--- src/rtl/multicycle_core_pkg.sv ---
// Shared constants for the multi-cycle RV32I-subset core: opcodes, funct3 codes, FSM states.
package multicycle_core_pkg;

  localparam logic [6:0] OP_RTYPE  = 7'b0110011;
  localparam logic [6:0] OP_ITYPE  = 7'b0010011;
  localparam logic [6:0] OP_JAL    = 7'b1101111;
  localparam logic [6:0] OP_BRANCH = 7'b1100011;

  localparam logic [2:0] F3_ADD  = 3'b000;
  localparam logic [2:0] F3_SLL  = 3'b001;
  localparam logic [2:0] F3_SLT  = 3'b010;
  localparam logic [2:0] F3_SLTU = 3'b011;
  localparam logic [2:0] F3_XOR  = 3'b100;
  localparam logic [2:0] F3_SR   = 3'b101;
  localparam logic [2:0] F3_OR   = 3'b110;
  localparam logic [2:0] F3_AND  = 3'b111;

  localparam logic [2:0] F3_BEQ  = 3'b000;
  localparam logic [2:0] F3_BNE  = 3'b001;
  localparam logic [2:0] F3_BLT  = 3'b100;
  localparam logic [2:0] F3_BGE  = 3'b101;
  localparam logic [2:0] F3_BLTU = 3'b110;
  localparam logic [2:0] F3_BGEU = 3'b111;

  typedef enum logic [2:0] {
    S_FETCH     = 3'd0,
    S_WAIT      = 3'd1,
    S_DECODE    = 3'd2,
    S_EXECUTE   = 3'd3,
    S_WRITEBACK = 3'd4
  } state_e;

endpackage

--- src/rtl/multicycle_core_regfile.sv ---
// Register file: NREGS x XLEN, two asynchronous read ports, one synchronous write port, x0 hardwired to zero.
module core_regfile #(
  parameter int unsigned XLEN  = 32,
  parameter int unsigned NREGS = 32
) (
  input  logic                     clk,
  input  logic                     rst_n,
  input  logic [$clog2(NREGS)-1:0] raddr1_i,
  input  logic [$clog2(NREGS)-1:0] raddr2_i,
  output logic [XLEN-1:0]          rdata1_o,
  output logic [XLEN-1:0]          rdata2_o,
  input  logic                     we_i,
  input  logic [$clog2(NREGS)-1:0] waddr_i,
  input  logic [XLEN-1:0]          wdata_i
);

  logic [XLEN-1:0] regs_q [NREGS];

  // Clear all registers on reset; discard writes aimed at x0.
  always_ff @(posedge clk or negedge rst_n) begin
    if (!rst_n) begin
      for (int unsigned i = 0; i < NREGS; i++) regs_q[i] <= '0;
    end else if (we_i && (waddr_i != '0)) begin
      regs_q[waddr_i] <= wdata_i;
    end
  end

  assign rdata1_o = (raddr1_i == '0) ? '0 : regs_q[raddr1_i];
  assign rdata2_o = (raddr2_i == '0) ? '0 : regs_q[raddr2_i];

endmodule

--- src/rtl/multicycle_core.sv ---
// Multi-cycle RV32I-subset core: FETCH/WAIT/DECODE/EXECUTE/WRITEBACK with a valid/ready fetch port.
module multicycle_core
  import multicycle_core_pkg::*;
#(
  parameter int unsigned     XLEN     = 32,
  parameter int unsigned     NREGS    = 32,
  parameter logic [XLEN-1:0] PC_LIMIT = 32'h100,
  parameter logic [XLEN-1:0] RESET_PC = 32'h0
) (
  input  logic            clk,
  input  logic            rst_n,
  output logic            imem_req,
  output logic [XLEN-1:0] imem_addr,
  input  logic            imem_valid,
  input  logic [31:0]     imem_rdata,
  output logic [XLEN-1:0] result,
  output logic            retire,
  output logic            illegal
);

  localparam int unsigned     AW         = $clog2(NREGS);
  localparam logic [XLEN-1:0] ALIGN_MASK = {{(XLEN-2){1'b1}}, 2'b00};

  state_e          state_q, state_d;
  logic [XLEN-1:0] pc_q, pc_d, a_q, a_d, b_q, b_d, imm_q, imm_d;
  logic [XLEN-1:0] alu_q, alu_d, npc_q, npc_d, result_q, result_d;
  logic [31:0]     ir_q, ir_d;
  logic            req_q, req_d, wen_q, wen_d, upd_q, upd_d, bad_q, bad_d;
  logic            retire_q, retire_d, illegal_q, illegal_d;
  logic            take;

  logic [XLEN-1:0] rdata1, rdata2, op2, sra_val;
  logic [6:0]      opcode;
  logic [2:0]      f3;
  logic [4:0]      shamt;

  assign opcode  = ir_q[6:0];
  assign f3      = ir_q[14:12];
  assign op2     = (opcode == OP_RTYPE) ? b_q : imm_q;
  assign shamt   = op2[4:0];
  // Kept as its own signal so the arithmetic shift is evaluated in signed context.
  assign sra_val = $signed(a_q) >>> shamt;

  core_regfile #(.XLEN(XLEN), .NREGS(NREGS)) u_rf (
    .clk      (clk),
    .rst_n    (rst_n),
    .raddr1_i (ir_q[15 +: AW]),
    .raddr2_i (ir_q[20 +: AW]),
    .rdata1_o (rdata1),
    .rdata2_o (rdata2),
    .we_i     ((state_q == S_WRITEBACK) && wen_q),
    .waddr_i  (ir_q[7 +: AW]),
    .wdata_i  (alu_q)
  );

  // State and datapath registers; reset abandons any instruction in flight.
  always_ff @(posedge clk or negedge rst_n) begin
    if (!rst_n) begin
      state_q   <= S_FETCH;
      pc_q      <= RESET_PC;
      ir_q      <= '0;
      a_q       <= '0;
      b_q       <= '0;
      imm_q     <= '0;
      alu_q     <= '0;
      npc_q     <= '0;
      result_q  <= '0;
      req_q     <= 1'b0;
      wen_q     <= 1'b0;
      upd_q     <= 1'b0;
      bad_q     <= 1'b0;
      retire_q  <= 1'b0;
      illegal_q <= 1'b0;
    end else begin
      state_q   <= state_d;
      pc_q      <= pc_d;
      ir_q      <= ir_d;
      a_q       <= a_d;
      b_q       <= b_d;
      imm_q     <= imm_d;
      alu_q     <= alu_d;
      npc_q     <= npc_d;
      result_q  <= result_d;
      req_q     <= req_d;
      wen_q     <= wen_d;
      upd_q     <= upd_d;
      bad_q     <= bad_d;
      retire_q  <= retire_d;
      illegal_q <= illegal_d;
    end
  end

  // Next-state, decode, ALU/branch evaluation and write-back control.
  always_comb begin
    state_d   = state_q;
    pc_d      = pc_q;
    ir_d      = ir_q;
    a_d       = a_q;
    b_d       = b_q;
    imm_d     = imm_q;
    alu_d     = alu_q;
    npc_d     = npc_q;
    result_d  = result_q;
    req_d     = req_q;
    wen_d     = wen_q;
    upd_d     = upd_q;
    bad_d     = bad_q;
    retire_d  = 1'b0;
    illegal_d = 1'b0;
    take      = 1'b0;
    case (state_q)
      // imem_req is registered, so it is high for the whole WAIT phase and clears on reset.
      S_FETCH: begin
        req_d   = 1'b1;
        state_d = S_WAIT;
      end
      S_WAIT: begin
        if (imem_valid) begin
          ir_d    = imem_rdata;
          req_d   = 1'b0;
          state_d = S_DECODE;
        end
      end
      S_DECODE: begin
        a_d = rdata1;
        b_d = rdata2;
        case (opcode)
          OP_BRANCH: imm_d = {{(XLEN-13){ir_q[31]}}, ir_q[31], ir_q[7], ir_q[30:25], ir_q[11:8], 1'b0};
          OP_JAL:    imm_d = {{(XLEN-21){ir_q[31]}}, ir_q[31], ir_q[19:12], ir_q[20], ir_q[30:21], 1'b0};
          default:   imm_d = {{(XLEN-12){ir_q[31]}}, ir_q[31:20]};
        endcase
        state_d = S_EXECUTE;
      end
      S_EXECUTE: begin
        npc_d   = (pc_q + XLEN'(4)) & ALIGN_MASK;
        wen_d   = 1'b0;
        upd_d   = 1'b0;
        bad_d   = 1'b0;
        state_d = S_WRITEBACK;
        case (opcode)
          OP_RTYPE, OP_ITYPE: begin
            wen_d = 1'b1;
            upd_d = 1'b1;
            case (f3)
              F3_ADD:  alu_d = ((opcode == OP_RTYPE) && ir_q[30]) ? (a_q - op2) : (a_q + op2);
              F3_SLL:  alu_d = a_q << shamt;
              F3_SLT:  alu_d = XLEN'($signed(a_q) < $signed(op2));
              F3_SLTU: alu_d = XLEN'(a_q < op2);
              F3_XOR:  alu_d = a_q ^ op2;
              F3_SR:   alu_d = ir_q[30] ? sra_val : (a_q >> shamt);
              F3_OR:   alu_d = a_q | op2;
              default: alu_d = a_q & op2;
            endcase
          end
          OP_JAL: begin
            wen_d = 1'b1;
            upd_d = 1'b1;
            alu_d = pc_q + XLEN'(4);
            npc_d = (pc_q + imm_q) & ALIGN_MASK;
          end
          OP_BRANCH: begin
            case (f3)
              F3_BEQ:  take = (a_q == b_q);
              F3_BNE:  take = (a_q != b_q);
              F3_BLT:  take = ($signed(a_q) < $signed(b_q));
              F3_BGE:  take = ($signed(a_q) >= $signed(b_q));
              F3_BLTU: take = (a_q < b_q);
              F3_BGEU: take = (a_q >= b_q);
              default: bad_d = 1'b1;
            endcase
            if (take) npc_d = (pc_q + imm_q) & ALIGN_MASK;
          end
          default: bad_d = 1'b1;
        endcase
      end
      S_WRITEBACK: begin
        pc_d      = (npc_q >= PC_LIMIT) ? RESET_PC : npc_q;
        if (upd_q) result_d = alu_q;
        retire_d  = 1'b1;
        illegal_d = bad_q;
        state_d   = S_FETCH;
      end
      default: state_d = S_FETCH;
    endcase
  end

  assign imem_req  = req_q;
  assign imem_addr = pc_q;
  assign result    = result_q;
  assign retire    = retire_q;
  assign illegal   = illegal_q;

endmodule
--- config.mk ---
export PLATFORM = ihp-sg13g2
export DESIGN_NAME = multicycle_core
export DESIGN_NICKNAME = d
export VERILOG_FILES = /design/src/rtl/multicycle_core_pkg.sv /design/src/rtl/multicycle_core_regfile.sv /design/src/rtl/multicycle_core.sv
export SDC_FILE = /design/constraint.sdc
export NUM_CORES = 2
export LEC_CHECK = 0
export BUFFER_PORTS_ARGS = -buffer_cell sg13g2_buf_2
export CAP_MARGIN = 20
export CORE_MARGIN = 17
export CORE_UTILIZATION = 39
export DETAILED_ROUTE_END_ITERATION = 7
export PLACE_DENSITY = 0.56
export SYNTH_ARGS = -nofsm -noshare
export SYNTH_HDL_FRONTEND = slang
export SYNTH_HIERARCHICAL = 1
export SYNTH_SLANG_ARGS = --single-unit
--- constraint.sdc ---
create_clock -name clk -period 2.8 [get_ports clk]
set_clock_uncertainty 0.05 [all_clocks]
set_input_delay 0.14 -clock clk [delete_from_list [all_inputs] [get_ports clk]]
set_output_delay 0.14 -clock clk [all_outputs]
set_load 0.03 [all_outputs]
After elaboration in Yosys (flattened, before gate mapping) --
Cells that the tools add are included.
Word-level totals: word-level logic and storage cells 138, register bits 1277
Cells by class: $lt $le $gt $ge 11, muxes and demuxes 32, equality and inequality tests 18, bitwise operators 6, reductions and logical operators 18, add/sub/neg operators 4, shift-type cells 3
Operators by type and width (count):
- $bwmux W1024 | 1
- $mux W32 | 12
- $bmux W32 S5 | 2
- $pmux W32 S7 | 1
- $demux W32 S5 | 1
- $lt A32 B32 Y1 | 4
- $pmux W32 S2 | 2
- $add A32 B32 Y32 | 2
- $ge A32 B32 Y1 | 2
- $pmux W20 S2 | 1
- $add A32 B3 Y32 const B | 1
- $and A32 B32 Y32 | 1
- $eq A32 B32 Y1 | 1
- $ge A32 B9 Y1 const B | 1
- $ne A32 B32 Y1 | 1
- $or A32 B32 Y32 | 1
- $shl A32 B5 Y32 | 1
- $shr A32 B5 Y32 | 1
- $sshr A32 B5 Y32 | 1
- $sub A32 B32 Y32 | 1
- $xor A32 B32 Y32 | 1
- $ge A6 B6 Y1 const B | 3
- $not A5 Y6 | 3
- $eq A3 B3 Y1 const B | 5
- 21 further kinds | 42

Logic depth before layout (Yosys ltp) --
depth in word-level cells 6, gate-level depth with buffers 23, mapped depth without buffers 15

Cells and area by module --
The synthesis kept the hierarchy.
By module, submodules not included:
- core_regfile | cells an instance 3795, instances 1, area each 102121.1 um^2
- multicycle_core | cells an instance 2698, instances 1, area each 35314.5 um^2

Worst setup path after synthesis --
No wires, ideal clock.
path type reg-to-reg, start reg ir_q[4], end reg alu_q[25], required time 2.626 ns, data arrival time 2.649 ns, setup slack -0.023 ns, buffers on the path 7, cell stages (with the launch flop) 23, clock period less this slack 2.823 ns, setup time 0.124 ns, path through dfrbpq_1 -> buf_16 -> nand3b_1 -> nor3_2 -> buf_8 -> mux2_1 -> buf_2 -> a221oi_1 -> a22oi_1 -> buf_4 -> a221oi_1 -> buf_2 -> nor4_1 -> nor4_2 -> nand3_1 -> buf_4 -> a221oi_1 -> buf_2 -> nand4_1 -> o21ai_1 -> xor2_1 -> nand2_1 -> a21oi_1
Between the ends: word-level cells in the longest chain between the ends 6
Ends and longest elaborated chain:
- start, declared | line multicycle_core.sv:27 | logic [31:0] ir_q, ir_d;
- start signal, assigned | line multicycle_core.sv:77 | ir_q <= ir_d;
- $eq A7 B6 Y1 | line multicycle_core.sv:39, multicycle_core.sv:140, multicycle_core.sv:145
- $mux W32 | line multicycle_core.sv:39 | assign op2 = (opcode == OP_RTYPE) ? b_q : imm_q;
- $add A32 B32 Y32 (tied with other cells) | line multicycle_core.sv:145 | F3_ADD: alu_d = ((opcode == OP_RTYPE) && ir_q[30]) ? (a_q - op2) : (a_q + op2);
- $mux W32, on equally long branches | line multicycle_core.sv:145, multicycle_core.sv:150
- $pmux W32 S7 | line multicycle_core.sv:144 | case (f3)
- $pmux W32 S2 | line multicycle_core.sv:140 | case (opcode)
- end signal, assigned | line multicycle_core.sv:81 | alu_q <= alu_d;
- end, declared | line multicycle_core.sv:26 | logic [XLEN-1:0] alu_q, alu_d, npc_q, npc_d, result_q, result_d;
Several ways; a longest one is shown, not always the timed one. A chain may end at the register's enable or synchronous reset.

Worst setup path after layout --
start reg ir_q[6], end reg alu_q[18]
Same word-level chain as after synthesis.

==> results.toml <==
[critical_path]
path_cells = "nand3b_1, nor3_2, buf_2, buf_8, buf_8, mux2_1, buf_2, a21oi_2, or2_1, buf_1, a221oi_1, buf_2, nor4_2, nor4_2, buf_2, nand3_1, buf_1, a22oi_1, nand2b_1, a21o_1, xnor2_1, a221oi_1, o21ai_1"
crit_fanout = 8
rr_worst_depth = 23
required_ns = 3.07
path_common_cell = "buf_2"
crit_type = "reg -> reg"
crit_path_start_kind = "flip-flop"
crit_path_end_kind = "flip-flop"
rr_startpoint = "ir_q[6]"
r2r_end = "alu_q[18]"
ff2ff_setup_slack_ns = -0.31
slowest_stage = "a221oi_1"
arrival_ns = 3.38
max_stage_delay_ns = 0.22

[clock_network]
numCtsBuffers = 202
cts_tree = "built"
cts_buffer_depth = 4
path_clk_slew_ns = 0.03
cts_max_level = 5
clock_sinks = 1217
clk_latency_ns = 0.45
clockRootBuffer = "buf_16"

[die]
dieArea_um2 = 394000
taps = 0
boundaryPins = 102
core_um2 = 350000
die_h_um = 628
die_w_um = 628
rows = 156
start_util_pct = 39.3

[final_layout]
final_cells = 7733
nets = 7761
final_layout_size_suffix_gt1_share_pct = 11.5
diodes = 0
nFillCells = 20100
area_growth_syn_to_layout_pct = 11.0

[pwr]
leakage_nw = 13400
power_density_nw_per_um2 = 478
total_power_w = 0.0729
peakVddDrop_uv = 14200

[yosys]
yosys_most_used_dff = "dfrbpq_1"
synth-seq-cells = 1217
synth_top_area_share_pct = 43.4
netlist_area_um2 = 137000
synth.avg_cell_area_um2 = 21.2
synth_cells = 6493
ys_top_cells_by_area = "dfrbpq_1, mux2_1, mux4_1, buf_8, o21ai_1"
ys_warn_count = 4
synth_commonest_cells = "mux2_1, dfrbpq_1, o21ai_1, mux4_1, buf_1"
synth_largest_area_cell = "dfrbpq_1"
synth_seq_area_share_pct = 43.4
yosysUniqueCellTypes = 42
synth_most_common_cell = "mux2_1"

[timing]
fin_crit_sh_pct = 111
post-route-min-period_ns = 3.11
setup_slack_ns = -0.314
clock.fmax_mhz = 321
report.final.setup_viol = 26
worst_pin_slew_ns = 0.799
hold_viol = 0
drv_fanout = 1
rsz0062_at_grt = "true"
slew_violations = 0
maxSlewHeadroom_pct = 68.1

[global_routing]
grt_pass1_wl_mm = 531
overflow = 0
grt_pass1_vias = 59400
grt_max_degree = 17
antenna_found_initial = 11
grt_util_all_layers_pct = 12.0

[drt]
dr.pass1.iters = 5
drt_iter0_drc = 4362
final_antenna_net_count = 0
wl_per_cell_um = 49.2
vias_per_cell = 7.61
drc = 0
vias = 58900
drt_wl_total_mm = 380

[hold_path]
worstHoldEndpoint = "ir_q[26]"
holdCritStartpoint = "imem_rdata[26]"
holdPathStages = 3
hp-class = "in -> reg"

[run_status]
violations = "fanout limit, setup timing"
outcome = "complete, but fails checks"

[placement]
place_ws_ns = -0.279
numPortBuffers = 75
dpl.hpwl_mm = 295
gp_routability_congestion = 0.580
dp.cells = 7384

[run]
cap_violations = 0
[metrics by stage]
stage / utilization (%) / cell area, µm² / hold slack, ns / setup TNS [ns]
after floorplan: - / 138000 / 0.187 / 0
after global placement: 40.2 / 141000 / 0.223 / -9.01
after detailed placement: 40.2 / 141000 / 0.227 / -8.40
after CTS: 43.3 / 151000 / 0.0613 / -2.48
after global routing: 43.6 / 153000 / 0.0330 / -13.06
final: 43.6 / 153000 / 0.200 / -4.53
[flip-flops by register name, summed over array words and instances (netlist names)]
name	flops
u_rf/regs_q	992
a_q	32
alu_q	32
b_q	32
ir_q	32
result	32
npc_q	30
imm_q	21
imem_addr	6
state_q	3
bad_q	1
illegal	1
imem_req	1
retire	1
upd_q	1
[final cells by class]
type                       count  area, µm²  area share [%]
clock buffer                 210       9530            6.25
timing repair buffer        1831      16100            10.6
tie                           26        189           0.124
sequential                  1217      59600            39.1
multi-input combinational   4308      66300            43.5
inverter                     140        789           0.518
clock inverter                 1       5.44         0.00357
[power breakdown]
part           switching, W  total (W)  internal, W
clock               0.00569     0.0166       0.0109
combinational        0.0159     0.0303       0.0144
sequential          0.00116     0.0260       0.0248
[layer usage]
layer | routed length (µm) | global-route usage, %
Metal2 | 181000 | 27.7
Metal3 | 177000 | 20.3
Metal4 | 21500 | 0.698
Metal5 | 941 | 0.0619
[logic make-up (layout without fill, tap and decap cells)]
kind of cell	Yosys count	in the layout	share of synthesized area, %
mux	1855	1855	30.8
simple gates	1259	1259	7.78
flops	1217	1217	43.4
compound gates	1103	1103	8.25
buf+inv	967	2182	8.80
xor+xnor	91	91	0.961
other cells	1	26	0.00528
[how the worst max path moves through the flow]
stage,from,endpoint,cells past startpoint
floorplan,ir_q[4],alu_q[25],22
global placement,ir_q[6],alu_q[0],19
detailed placement,ir_q[6],alu_q[0],19
CTS,ir_q[6],alu_q[0],20
global route,ir_q[6],alu_q[30],21
finish,ir_q[6],alu_q[18],23
[cell usage in the layout, fill, tap and decap left out, types with 20 or more instances in the layout]
cell type,count
buf_2,344
nor2b_1,41
mux2_1,1407
buf_1,1306
nand2b_1,98
nand3_1,94
nor2_2,55
and2_1,58
a22oi_1,137
buf_16,216
o21ai_1,470
buf_4,69
a21o_1,58
xnor2_1,71
a21oi_2,48
xor2_1,20
tielo,26
a221oi_1,146
inv_1,132
dfrbpq_1,1212
nand2_1,349
a21oi_1,244
or2_1,32
dlygate4sd3_1,39
buf_8,67
nand4_1,26
nor3_1,78
nor2_1,291
mux4_1,436
[critical path: cells and delay by family, from the launching register on]
kind	cells	cell delay [ns]
muxes	1	0.12
buffers and inverters	8	0.87
xor gates and xnor gates	1	0.13
DFF	1	0.17
AOI/OAI and AO/OA	6	0.71
and+or+nand+nor	7	0.92
[what timing repair did]
item                                   CTS  global route
setup buffers                           53            55
setup endpoints to repair               56           161
hold buffers                            39             0
gates resized for setup                 28           156
cloned                                   0             0
endpoints found under the hold margin   38             0
pin swaps                               57            98
Note: power is estimated with default switching activity, not from simulation.
